## config.mk

```make
export PLATFORM = asap7
export DESIGN_NAME = ucsbece154_mem_arbiter_flat
export DESIGN_NICKNAME = d
export VERILOG_FILES = /design/src/rtl/ucsbece154_mem_pkg.sv /design/src/rtl/ucsbece154_mem_arbiter_if.sv /design/src/rtl/ucsbece154_rr_pick2.sv /design/src/rtl/ucsbece154_mem_arbiter.sv /design/src/flat_wrapper.sv
export SDC_FILE = /design/constraint.sdc
export NUM_CORES = 1
export LEC_CHECK = 0
export BUFFER_PORTS_ARGS = -buffer_cell BUFx2_ASAP7_75t_R
export CORE_ASPECT_RATIO = 1.1
export CORE_MARGIN = 1.2
export CORE_UTILIZATION = 29
export CORNER = WC
export CTS_CLUSTER_SIZE = 8
export DETAILED_ROUTE_END_ITERATION = 8
export PLACE_DENSITY = 0.61
export SYNTH_ARGS = -nofsm -noshare
export SYNTH_HDL_FRONTEND = slang
export SYNTH_SLANG_ARGS = --single-unit
```

## constraint.sdc

```tcl
# times in ps, capacitances in fF
create_clock -name clk -period 535 [get_ports clk]
set_clock_uncertainty 10 [all_clocks]
set_input_delay 107 -clock clk [delete_from_list [all_inputs] [get_ports clk]]
set_output_delay 107 -clock clk [all_outputs]
set_load 10 [all_outputs]
```

## src/rtl/ucsbece154_mem_pkg.sv

```systemverilog
// Shared types and constants for the SDRAM read-port arbiter.
package ucsbece154_mem_pkg;

  // Arbiter sequencing states.
  typedef enum logic [1:0] {
    IDLE  = 2'd0,
    ISSUE = 2'd1,
    BURST = 2'd2,
    DRAIN = 2'd3
  } arbState_t;

  // Requester identifiers; also the bit positions in the pick request/grant vectors.
  localparam logic REQ_I = 1'b0;
  localparam logic REQ_D = 1'b1;

  // Default number of beats in one SDRAM burst.
  localparam int BLOCK_WORDS_DEFAULT = 4;

endpackage

```

## src/rtl/ucsbece154_mem_arbiter_if.sv

```systemverilog
// Bundle of cache-miss, SDRAM read-port and beat-return signals around the arbiter.
// The master modport is the arbiter side; the slave modport is the caches plus SDRAM.
interface ucsbece154_mem_arbiter_if #(
  parameter int ADDR_W      = 32,
  parameter int DATA_W      = 32,
  parameter int BLOCK_WORDS = 4
);

  localparam int IDX_W = $clog2(BLOCK_WORDS);

  // Requester side
  logic              IReq;
  logic [ADDR_W-1:0] IAddr;
  logic              DReq;
  logic [ADDR_W-1:0] DAddr;
  logic              IGrant;
  logic              DGrant;
  logic              IDataReady;
  logic              DDataReady;
  logic              IDone;
  logic              DDone;
  logic [IDX_W-1:0]  BeatIdx;
  logic [DATA_W-1:0] DataOut;

  // SDRAM side
  logic              MemReadRequest;
  logic [ADDR_W-1:0] MemReadAddress;
  logic [DATA_W-1:0] MemDataIn;
  logic              MemDataReady;

  // Status
  logic              ProtErr;

  modport master (
    input  IReq, IAddr, DReq, DAddr, MemDataIn, MemDataReady,
    output IGrant, DGrant, IDataReady, DDataReady, IDone, DDone,
           BeatIdx, DataOut, MemReadRequest, MemReadAddress, ProtErr
  );

  modport slave (
    output IReq, IAddr, DReq, DAddr, MemDataIn, MemDataReady,
    input  IGrant, DGrant, IDataReady, DDataReady, IDone, DDone,
           BeatIdx, DataOut, MemReadRequest, MemReadAddress, ProtErr
  );

endinterface

```

## src/rtl/ucsbece154_rr_pick2.sv

```systemverilog
// Two-input round-robin picker: a lone request wins outright, a tie goes to
// whichever requester did not win last time. Output is one-hot (or zero).
module ucsbece154_rr_pick2
  import ucsbece154_mem_pkg::*;
(
  input  logic [1:0] req,
  input  logic       last,
  output logic [1:0] grant
);

  // Resolve ties against the previous winner; otherwise pass the request through.
  always_comb begin
    grant = req;
    if (req == 2'b11) begin
      grant = (last == REQ_I) ? 2'b10 : 2'b01;
    end
  end

endmodule

```

## src/rtl/ucsbece154_mem_arbiter.sv

```systemverilog
// Shares the single SDRAM read port between the I-cache and D-cache miss engines.
// One burst is in flight at a time; its beats are counted and routed to the
// granted cache. A requester that withdraws mid-burst has the rest of its burst
// drained without being forwarded.
module ucsbece154_mem_arbiter
  import ucsbece154_mem_pkg::*;
#(
  parameter int ADDR_W      = 32,
  parameter int DATA_W      = 32,
  parameter int BLOCK_WORDS = BLOCK_WORDS_DEFAULT
) (
  input  logic                    clk,
  input  logic                    reset,
  ucsbece154_mem_arbiter_if.master bus
);

  localparam int               IDX_W     = $clog2(BLOCK_WORDS);
  localparam logic [IDX_W-1:0] LAST_BEAT = IDX_W'(BLOCK_WORDS - 1);
  localparam logic [IDX_W-1:0] ONE_BEAT  = IDX_W'(1);

  arbState_t         state, stateNext;
  logic              grantI, grantINext;
  logic              grantD, grantDNext;
  logic              readReq, readReqNext;
  logic [ADDR_W-1:0] readAddr, readAddrNext;
  logic [IDX_W-1:0]  beatCnt, beatCntNext;
  logic              last, lastNext;
  logic              protErr, protErrNext;

  logic              beatFwd;
  logic              beatDone;
  logic              grantedReq;
  logic [1:0]        pickReq;
  logic [1:0]        pickGrant;
  logic [DATA_W-1:0] dataPass;

  assign pickReq    = {bus.DReq, bus.IReq};
  assign grantedReq = (grantI & bus.IReq) | (grantD & bus.DReq);

  ucsbece154_rr_pick2 picker (
    .req   (pickReq),
    .last  (last),
    .grant (pickGrant)
  );

  // State and all registered outputs; async active-low reset abandons any burst.
  always_ff @(posedge clk or negedge reset) begin
    if (!reset) begin
      state    <= IDLE;
      grantI   <= 1'b0;
      grantD   <= 1'b0;
      readReq  <= 1'b0;
      readAddr <= '0;
      beatCnt  <= '0;
      last     <= REQ_I;
      protErr  <= 1'b0;
    end else begin
      state    <= stateNext;
      grantI   <= grantINext;
      grantD   <= grantDNext;
      readReq  <= readReqNext;
      readAddr <= readAddrNext;
      beatCnt  <= beatCntNext;
      last     <= lastNext;
      protErr  <= protErrNext;
    end
  end

  // Next-state logic plus the combinational beat-forward and last-beat strobes.
  always_comb begin
    stateNext    = state;
    grantINext   = grantI;
    grantDNext   = grantD;
    readReqNext  = 1'b0;
    readAddrNext = readAddr;
    beatCntNext  = beatCnt;
    lastNext     = last;
    protErrNext  = protErr;
    beatFwd      = 1'b0;
    beatDone     = 1'b0;

    case (state)
      IDLE: begin
        if (bus.MemDataReady) begin
          protErrNext = 1'b1;
        end
        if (pickGrant != 2'b00) begin
          stateNext    = ISSUE;
          grantINext   = pickGrant[REQ_I];
          grantDNext   = pickGrant[REQ_D];
          readAddrNext = pickGrant[REQ_D] ? bus.DAddr : bus.IAddr;
          lastNext     = pickGrant[REQ_D] ? REQ_D : REQ_I;
          readReqNext  = 1'b1;
          beatCntNext  = '0;
        end
      end

      ISSUE: begin
        // The read strobe goes out this cycle whatever happens, so a withdrawal
        // here still has a full burst coming back that must be drained.
        if (bus.MemDataReady) begin
          protErrNext = 1'b1;
        end
        beatCntNext = '0;
        stateNext   = grantedReq ? BURST : DRAIN;
      end

      BURST: begin
        if (bus.MemDataReady) begin
          beatFwd     = 1'b1;
          beatCntNext = beatCnt + ONE_BEAT;
          if (beatCnt == LAST_BEAT) begin
            beatDone   = 1'b1;
            grantINext = 1'b0;
            grantDNext = 1'b0;
            stateNext  = IDLE;
          end else if (!grantedReq) begin
            stateNext = DRAIN;
          end
        end else if (!grantedReq) begin
          stateNext = DRAIN;
        end
      end

      DRAIN: begin
        if (bus.MemDataReady) begin
          beatCntNext = beatCnt + ONE_BEAT;
          if (beatCnt == LAST_BEAT) begin
            grantINext = 1'b0;
            grantDNext = 1'b0;
            stateNext  = IDLE;
          end
        end
      end

      default: begin
        stateNext  = IDLE;
        grantINext = 1'b0;
        grantDNext = 1'b0;
      end
    endcase
  end

  assign dataPass = bus.MemDataIn;

  assign bus.IGrant         = grantI;
  assign bus.DGrant         = grantD;
  assign bus.IDataReady     = beatFwd & grantI;
  assign bus.DDataReady     = beatFwd & grantD;
  assign bus.IDone          = beatDone & grantI;
  assign bus.DDone          = beatDone & grantD;
  assign bus.BeatIdx        = beatCnt;
  assign bus.DataOut        = dataPass;
  assign bus.MemReadRequest = readReq;
  assign bus.MemReadAddress = readAddr;
  assign bus.ProtErr        = protErr;

endmodule

```

## src/flat_wrapper.sv

```systemverilog
// flat-port wrapper written by rule: the top's interface ports become plain ports
module ucsbece154_mem_arbiter_flat import ucsbece154_mem_pkg::*;
#(
  parameter int ADDR_W      = 32,
  parameter int DATA_W      = 32,
  parameter int BLOCK_WORDS = BLOCK_WORDS_DEFAULT
)
  (clk, reset, bus_IReq, bus_IAddr, bus_DReq, bus_DAddr, bus_MemDataIn, bus_MemDataReady, bus_IGrant, bus_DGrant, bus_IDataReady, bus_DDataReady, bus_IDone, bus_DDone, bus_BeatIdx, bus_DataOut, bus_MemReadRequest, bus_MemReadAddress, bus_ProtErr);
  ucsbece154_mem_arbiter_if #(.ADDR_W(ADDR_W), .DATA_W(DATA_W), .BLOCK_WORDS(BLOCK_WORDS)) bus_i ();
  input  logic clk;
  input  logic reset;
  input wire logic [$bits(bus_i.IReq)-1:0] bus_IReq;
  input wire logic [$bits(bus_i.IAddr)-1:0] bus_IAddr;
  input wire logic [$bits(bus_i.DReq)-1:0] bus_DReq;
  input wire logic [$bits(bus_i.DAddr)-1:0] bus_DAddr;
  input wire logic [$bits(bus_i.MemDataIn)-1:0] bus_MemDataIn;
  input wire logic [$bits(bus_i.MemDataReady)-1:0] bus_MemDataReady;
  output wire logic [$bits(bus_i.IGrant)-1:0] bus_IGrant;
  output wire logic [$bits(bus_i.DGrant)-1:0] bus_DGrant;
  output wire logic [$bits(bus_i.IDataReady)-1:0] bus_IDataReady;
  output wire logic [$bits(bus_i.DDataReady)-1:0] bus_DDataReady;
  output wire logic [$bits(bus_i.IDone)-1:0] bus_IDone;
  output wire logic [$bits(bus_i.DDone)-1:0] bus_DDone;
  output wire logic [$bits(bus_i.BeatIdx)-1:0] bus_BeatIdx;
  output wire logic [$bits(bus_i.DataOut)-1:0] bus_DataOut;
  output wire logic [$bits(bus_i.MemReadRequest)-1:0] bus_MemReadRequest;
  output wire logic [$bits(bus_i.MemReadAddress)-1:0] bus_MemReadAddress;
  output wire logic [$bits(bus_i.ProtErr)-1:0] bus_ProtErr;
  assign bus_i.IReq = bus_IReq;
  assign bus_i.IAddr = bus_IAddr;
  assign bus_i.DReq = bus_DReq;
  assign bus_i.DAddr = bus_DAddr;
  assign bus_i.MemDataIn = bus_MemDataIn;
  assign bus_i.MemDataReady = bus_MemDataReady;
  assign bus_IGrant = bus_i.IGrant;
  assign bus_DGrant = bus_i.DGrant;
  assign bus_IDataReady = bus_i.IDataReady;
  assign bus_DDataReady = bus_i.DDataReady;
  assign bus_IDone = bus_i.IDone;
  assign bus_DDone = bus_i.DDone;
  assign bus_BeatIdx = bus_i.BeatIdx;
  assign bus_DataOut = bus_i.DataOut;
  assign bus_MemReadRequest = bus_i.MemReadRequest;
  assign bus_MemReadAddress = bus_i.MemReadAddress;
  assign bus_ProtErr = bus_i.ProtErr;
  ucsbece154_mem_arbiter #(.ADDR_W(ADDR_W), .DATA_W(DATA_W), .BLOCK_WORDS(BLOCK_WORDS)) u_core (.clk(clk), .reset(reset), .bus(bus_i));
endmodule
```

==> impl_metrics.csv, run 1 <==
group,metric,value,unit
sta,finalSetupTns,0,ps
setup_path,crit_fanout,3,
final_layout,fin_nets,480,
setup_path,worstSetupPathType,"reg2out",
setup_path,arrival,385,ps
yosys,synth_top_cell_by_area,"DFFASRHQNx1",
yosys,synth_top_area_frac,0.431,
final_layout,drive_gt1_frac,0.532,
floorplanning,ios,175,
sta,maxSlewHeadroom,0.461,
setup_path,crit_top_cell,"OR3x1",
routing,drt_wl_total,865,um
clock_tree,clk_pin_slew_worst_paths,36,ps
routing,via_per_inst,5.95,
yosys,ys_warn_count,1,
routing,vias,2751,
setup_path,crit_slowest_cell,"DFFASRHQNx1",
placed_design,place_congestion,0.524,
power,peakVddDrop,3.54,mV
clock_tree,clock-sinks,41,
grt,grt-ovfl-total,0,
yosys,ys_top_cells_by_area,"DFFASRHQNx1, AO221x1, OA21x2",
clock_tree,clockBufferDepth,2,
sta,timing.final.crit_share,0.938,
yosys,synthArstFlopShare,1.00,
setup_path,cpPeakStageDelay,92,ps
yosys,synthCells,266,
clock_tree,clock_latency,81,ps
sta,slew_viol_final,0,
floorplanning,die_h,14.1,um
yosys,synth_commonest_cells,"BUFx2, DFFASRHQNx1, INVx1",
run,drv_cap,0,
final_layout,antenna_cells,0,
final_layout,fin_cells,462,
floorplanning,die_w,13.0,um
sta,fmax,1990,MHz
setup_path,startpoint_type,"register",
sta,setup_violations,0,
grt,grt_first_pass_wirelength,1320,um
yosys,netlist_area,36.1,um2
sta,finalHoldViolCount,0,
yosys,synth-seq-cells,41,
clock_tree,cts_root_buf,"BUFx4",
routing,drt_iter0_drc,118,
setup_path,crit_chain,"INVx1 -> OR3x1 -> OR3x1 -> NOR2x1 -> BUFx3",
yosys,ys_types,28,
routing,ant_nets,0,
setup_path,crit_required,418,ps
clock_tree,cts_tree,"done",
clock_tree,h-tree-depth,2,
min_path,hp-class,"in2async",
final_layout,syn_to_final_growth,26.0,%
placed_design,placed_cells,455,
setup_path,r2r_slack,62,ps
routing,first_pass_iters,4,
floorplanning,dieArea,184,um2
routing,drc,0,
placed_design,io_buffers,110,
clock_tree,cts_buffers,5,
grt,grt_max_degree,34,
sta,tightest_slew,172,ps
setup_path,setup.worst_path.end_class,"output pin",
clock_tree,hold_buffers,0,
sta,rsz0062_at_grt,"no",
power,power.leakage,0.427,uW
routing,wire_per_inst,1.87,um
final_layout,num-fill-cells,629,
floorplanning,start_util,0.301,
power,power_density,10200,nW/um2
placed_design,dp_hpwl,697,um
floorplanning,core,120,um2
floorplanning,core.rowCount,42,
yosys,synth_top_flop_cell,"DFFASRHQNx1",
sta,min_period,502,ps
yosys,ys_seq_area_frac,0.431,
yosys,syn_area_per_cell,0.136,um2
status,status,"finished, final reports clean",
grt,grt_pass1_vias,2555,
grt,grt_usage,0.0574,
-- cell usage in the layout (no fill, tap or decap), types with 3 or more instances in the layout --
| master | count |
|---|---|
| AO221x1 | 32 |
| AO21x1 | 3 |
| BUFx4 | 5 |
| OA21x2 | 36 |
| AND2x2 | 34 |
| BUFx2 | 111 |
| TIEHIx1 | 41 |
| DFFASRHQNx1 | 41 |
| NAND2x1 | 3 |
| INVx1 | 41 |
| BUFx3 | 4 |
| OR3x1 | 3 |
| NOR2x1 | 5 |
-- metrics by stage --
step           total power, uW  hold WS (ps)  setup WS, ps  area (um2)   util
3_3_place_gp               426          89.6          52.1        44.6  0.372
6_report                   464          26.7          32.9        45.5  0.379
5_1_grt                    481          26.8          16.5        45.5  0.379
3_5_place_dp               428          89.7          47.2        44.6  0.372
4_1_cts                    468          27.9          5.10        45.4  0.378
2_1_floorplan              388          68.8          79.5        37.8      -
-- metal layers --
layer | routed length, um | track usage | share of wire
M7 | 0 | 0 | 0
M6 | 1 | 0.00210 | 0.0012
M5 | 84 | 0.0326 | 0.097
M4 | 139 | 0.0365 | 0.16
M3 | 338 | 0.0948 | 0.39
M2 | 302 | 0.122 | 0.35
-- what timing repair did --
action | 4_1_cts | 5_1_grt
resized for setup | 2 | 0
setup buffers | 0 | 1
pin swaps | 0 | 0
setup endpoints to repair | 2 | 2
-- cell families (layout without fill, tap and decap cells) --
group,Yosys count,count (layout),synth area share
buf+inv,92,164,0.164
simple gates,50,50,0.126
flops,41,41,0.431
xor+xnor,1,1,0.00444
compound gates,81,81,0.274
other cells,1,41,0.00121
-- report_power, final --
part	total, uW	switching (uW)	leakage, uW	internal [uW]
Sequential	140	15.4	0.102	125
Clock	40.8	21.4	0.0125	19.4
Combinational	284	195	0.313	88.5
Total	464	231	0.427	233
-- registers in the layout (all words and copies together), names as in the netlist --
signal	flops
u_core.last	1
u_core.bus.IGrant	1
u_core.bus.BeatIdx	2
u_core.bus.ProtErr	1
u_core.bus.MemReadRequest	1
u_core.bus.DGrant	1
u_core.bus.MemReadAddress	32
u_core.state	2
-- final cells by class --
cell class                      count  area, um2  share of cell area
Tap cell                           84       2.45              0.0539
Multi-Input combinational cell    132       14.6               0.321
Sequential cell                    41       15.5               0.342
Inverter                           43       1.92              0.0423
Timing Repair Buffer              115       8.44               0.186
Tie cell                           41       1.79              0.0394
Clock buffer                        6      0.714              0.0157
-- worst max-delay path: cells and delay by family (launching register included) --
family | cells | cell delay, ps
and+or+nand+nor | 3 | 138
DFF | 1 | 92
buffers and inverters | 2 | 74
-- worst paths after layout --
kind	from	to	cells after the start
max	u_core.state[0]	bus_DDone	5
min	reset	u_core.bus.MemReadAddress[28]	1
max reg2reg	u_core.state[1]	u_core.bus.MemReadAddress[6]	5
min reg2reg	u_core.bus.ProtErr	u_core.bus.ProtErr	2
max in group asynchronous	reset	u_core.bus.MemReadAddress[7]	2
min in group clk	bus_MemDataReady	u_core.bus.ProtErr	2
Note: power is estimated with default switching activity, not from simulation.
==> inputs of run 2 (changes only) <==
- CORE_UTILIZATION: 29 -> 30
- PLACE_DENSITY: 0.61 -> 0.62
==> run 2 against run 1 <==
  * Count of clock-buffer cells in the layout increased by 2
  * Global-route usage increased by 0.18 points
  * Final area increased by 0.55%
  * Largest cell class unchanged
  * Highest routed layer unchanged
==> impl_metrics.csv, run 2 (synthesis gave the netlist of run 1 again) <==
group,metric,value,unit
clock_tree,clockBufferDepth,2,
setup_path,crit_slowest_cell,"DFFASRHQNx1",
sta,maxSlewHeadroom,0.228,
setup_path,r2r_slack,82,ps
clock_tree,clock_latency,80,ps
final_layout,fin_nets,484,
setup_path,crit_chain,"OR3x1 -> OR3x1 -> NOR2x1 -> BUFx2",
floorplanning,die_w,12.9,um
final_layout,layout_commonest_cell,"BUFx2",
routing,wl_m4,111,um
clock_tree,h-tree-depth,2,
final_layout,drive_gt1_frac,0.539,
setup_path,startpoint_type,"register",
clock_tree,cts_buffers,5,
final_layout,largest_reg_flops,32,
setup_path,cp_top_family,"simple AND/OR/NAND/NOR gates",
setup_path,path_buf_inv,1,
setup_path,rr_startpoint,"u_core.state[0]",
floorplanning,dieArea,179,um2
sta,rsz0062_at_grt,"no",
setup_path,cpPeakStageDelay,112,ps
power,switching_share,0.500,
clock_tree,clk_pin_slew_worst_paths,34,ps
power,power_density,10200,nW/um2
sta,timing.final.crit_share,0.965,
power,p_sw,232,uW
power,power.share.clock,0.084,
grt,grt_pass1_vias,2725,
sta,setup_violations,0,
floorplanning,core,118,um2
routing,via_per_inst,6.02,
min_path,hold_depth,2,
grt,grt-ovfl-total,0,
floorplanning,core.rowCount,42,
sta,holdWs,45.9,ps
setup_path,crit_required,418,ps
routing,first_pass_iters,4,
placed_design,dp_hpwl,663,um
routing,drt_iter0_drc,107,
power,peakVddDrop,3.62,mV
placed_design,io_buffers,110,
setup_path,crit_top_cell,"OR3x1",
final_layout,mostFrequentLayoutCells,"BUFx2, INVx1, DFFASRHQNx1, TIEHIx1, OA21x2",
setup_path,r2r-end,"u_core.bus.MemReadAddress[19]",
routing,wl_m2,326,um
setup_path,reg2regPathDepth,5,
final_layout,finish.utilization,0.389,
sta,finalSetupTns,0,ps
final_layout,antenna_cells,0,
sta,tightest_slew,247,ps
sta,min_period,516,ps
floorplanning,ios,175,
min_path,hp-start,"bus_MemDataReady",
routing,ant_nets,0,
setup_path,crit_fanout,4,
setup_path,arrival,399,ps
status,status,"finished, final reports clean",
clock_tree,cts_tree,"done",
routing,drc,0,
routing,drt_wl_total,877,um
clock_tree,cts_root_buf,"BUFx4",
sta,slew_viol_final,0,
routing,m3_length,360,um
min_path,min_to,"u_core.bus.ProtErr",
final_layout,syn_to_final_growth,26.7,%
setup_path,setup.worst_path.end_class,"output pin",
sta,finalHoldViolCount,0,
sta,fmax,1940,MHz
min_path,hp-class,"in2reg",
power,pwr-share-seq,0.303,
routing,wire_per_inst,1.87,um
floorplanning,die_h,13.9,um
run,drv_cap,0,
setup_path,worstSetupStartpoint,"u_core.state[1]",
routing,vias,2817,
power,power.internal,232,uW
grt,grt_max_degree,37,
grt,grt_usage,0.0592,
setup_path,worstSetupPathType,"reg2out",
clock_tree,clock-sinks,41,
floorplanning,start_util,0.307,
power,power_frac_comb,0.614,
grt,grt_first_pass_wirelength,1350,um
placed_design,place_congestion,0.521,
power,power.leakage,0.429,uW
run 2: worst register-to-register path, stage delays in order (launching register included):
cell	delay [ps]
DFFASRHQNx1	100
BUFx2	44
AND2x2	38
NAND2x2	83
INVx3	105
OA21x2	67
run 2: metrics by stage:
step	power, uW	cell area, um2	setup WS [ps]	cells
finish	464	45.7	18.5	468
global route	481	45.7	1.43	468
CTS	468	45.6	7.45	466
detailed placement	429	44.8	60.8	457
global placement	427	44.8	63.9	457
floorplan	388	37.8	79.5	306
run 2: layout make-up:
| class | count | area [um2] |
|---|---|---|
| sequential | 41 | 15.5 |
| fill | 626 | 71.9 |
| tap | 84 | 2.45 |
| clock buffer | 8 | 0.729 |
| timing repair buffer | 119 | 8.68 |
| tie | 41 | 1.79 |
| multi-input combinational | 132 | 14.6 |
| inverter | 43 | 1.92 |
run 2: worst max path at each step:
stage	cells after the start	to
after floorplan	4	bus_DDone
after global placement	6	bus_DDone
after detailed placement	6	bus_IDone
after CTS	4	bus_IDone
after global routing	5	bus_IDone
final	4	bus_IDone
run 2: per-layer routing:
metal,track usage,part of all wire,up-vias
M7,0,0,-
M6,0.00106,0.0011,0
M5,0.0324,0.088,10
M4,0.0332,0.13,103
M3,0.103,0.41,223
M2,0.125,0.37,1427
M1,-,-,1054
run 2: power by group through the flow:
| stage | Sequential (uW) | Clock (uW) | Combinational (uW) |
|---|---|---|---|
| finish | 141 | 38.9 | 285 |
| global route | 143 | 41.9 | 296 |
| CTS | 141 | 40.4 | 287 |
| detailed placement | 144 | 0 | 285 |
| global placement | 143 | 0 | 284 |
| floorplan | 141 | 0 | 247 |
run 2: what timing repair did:
action                                  in CTS  in global routing
hold endpoints to repair                     0                  0
endpoints found under the setup margin       2                  2
setup buffers                                1                  2
hold buffers                                 0                  0
resized for setup                            0                  0
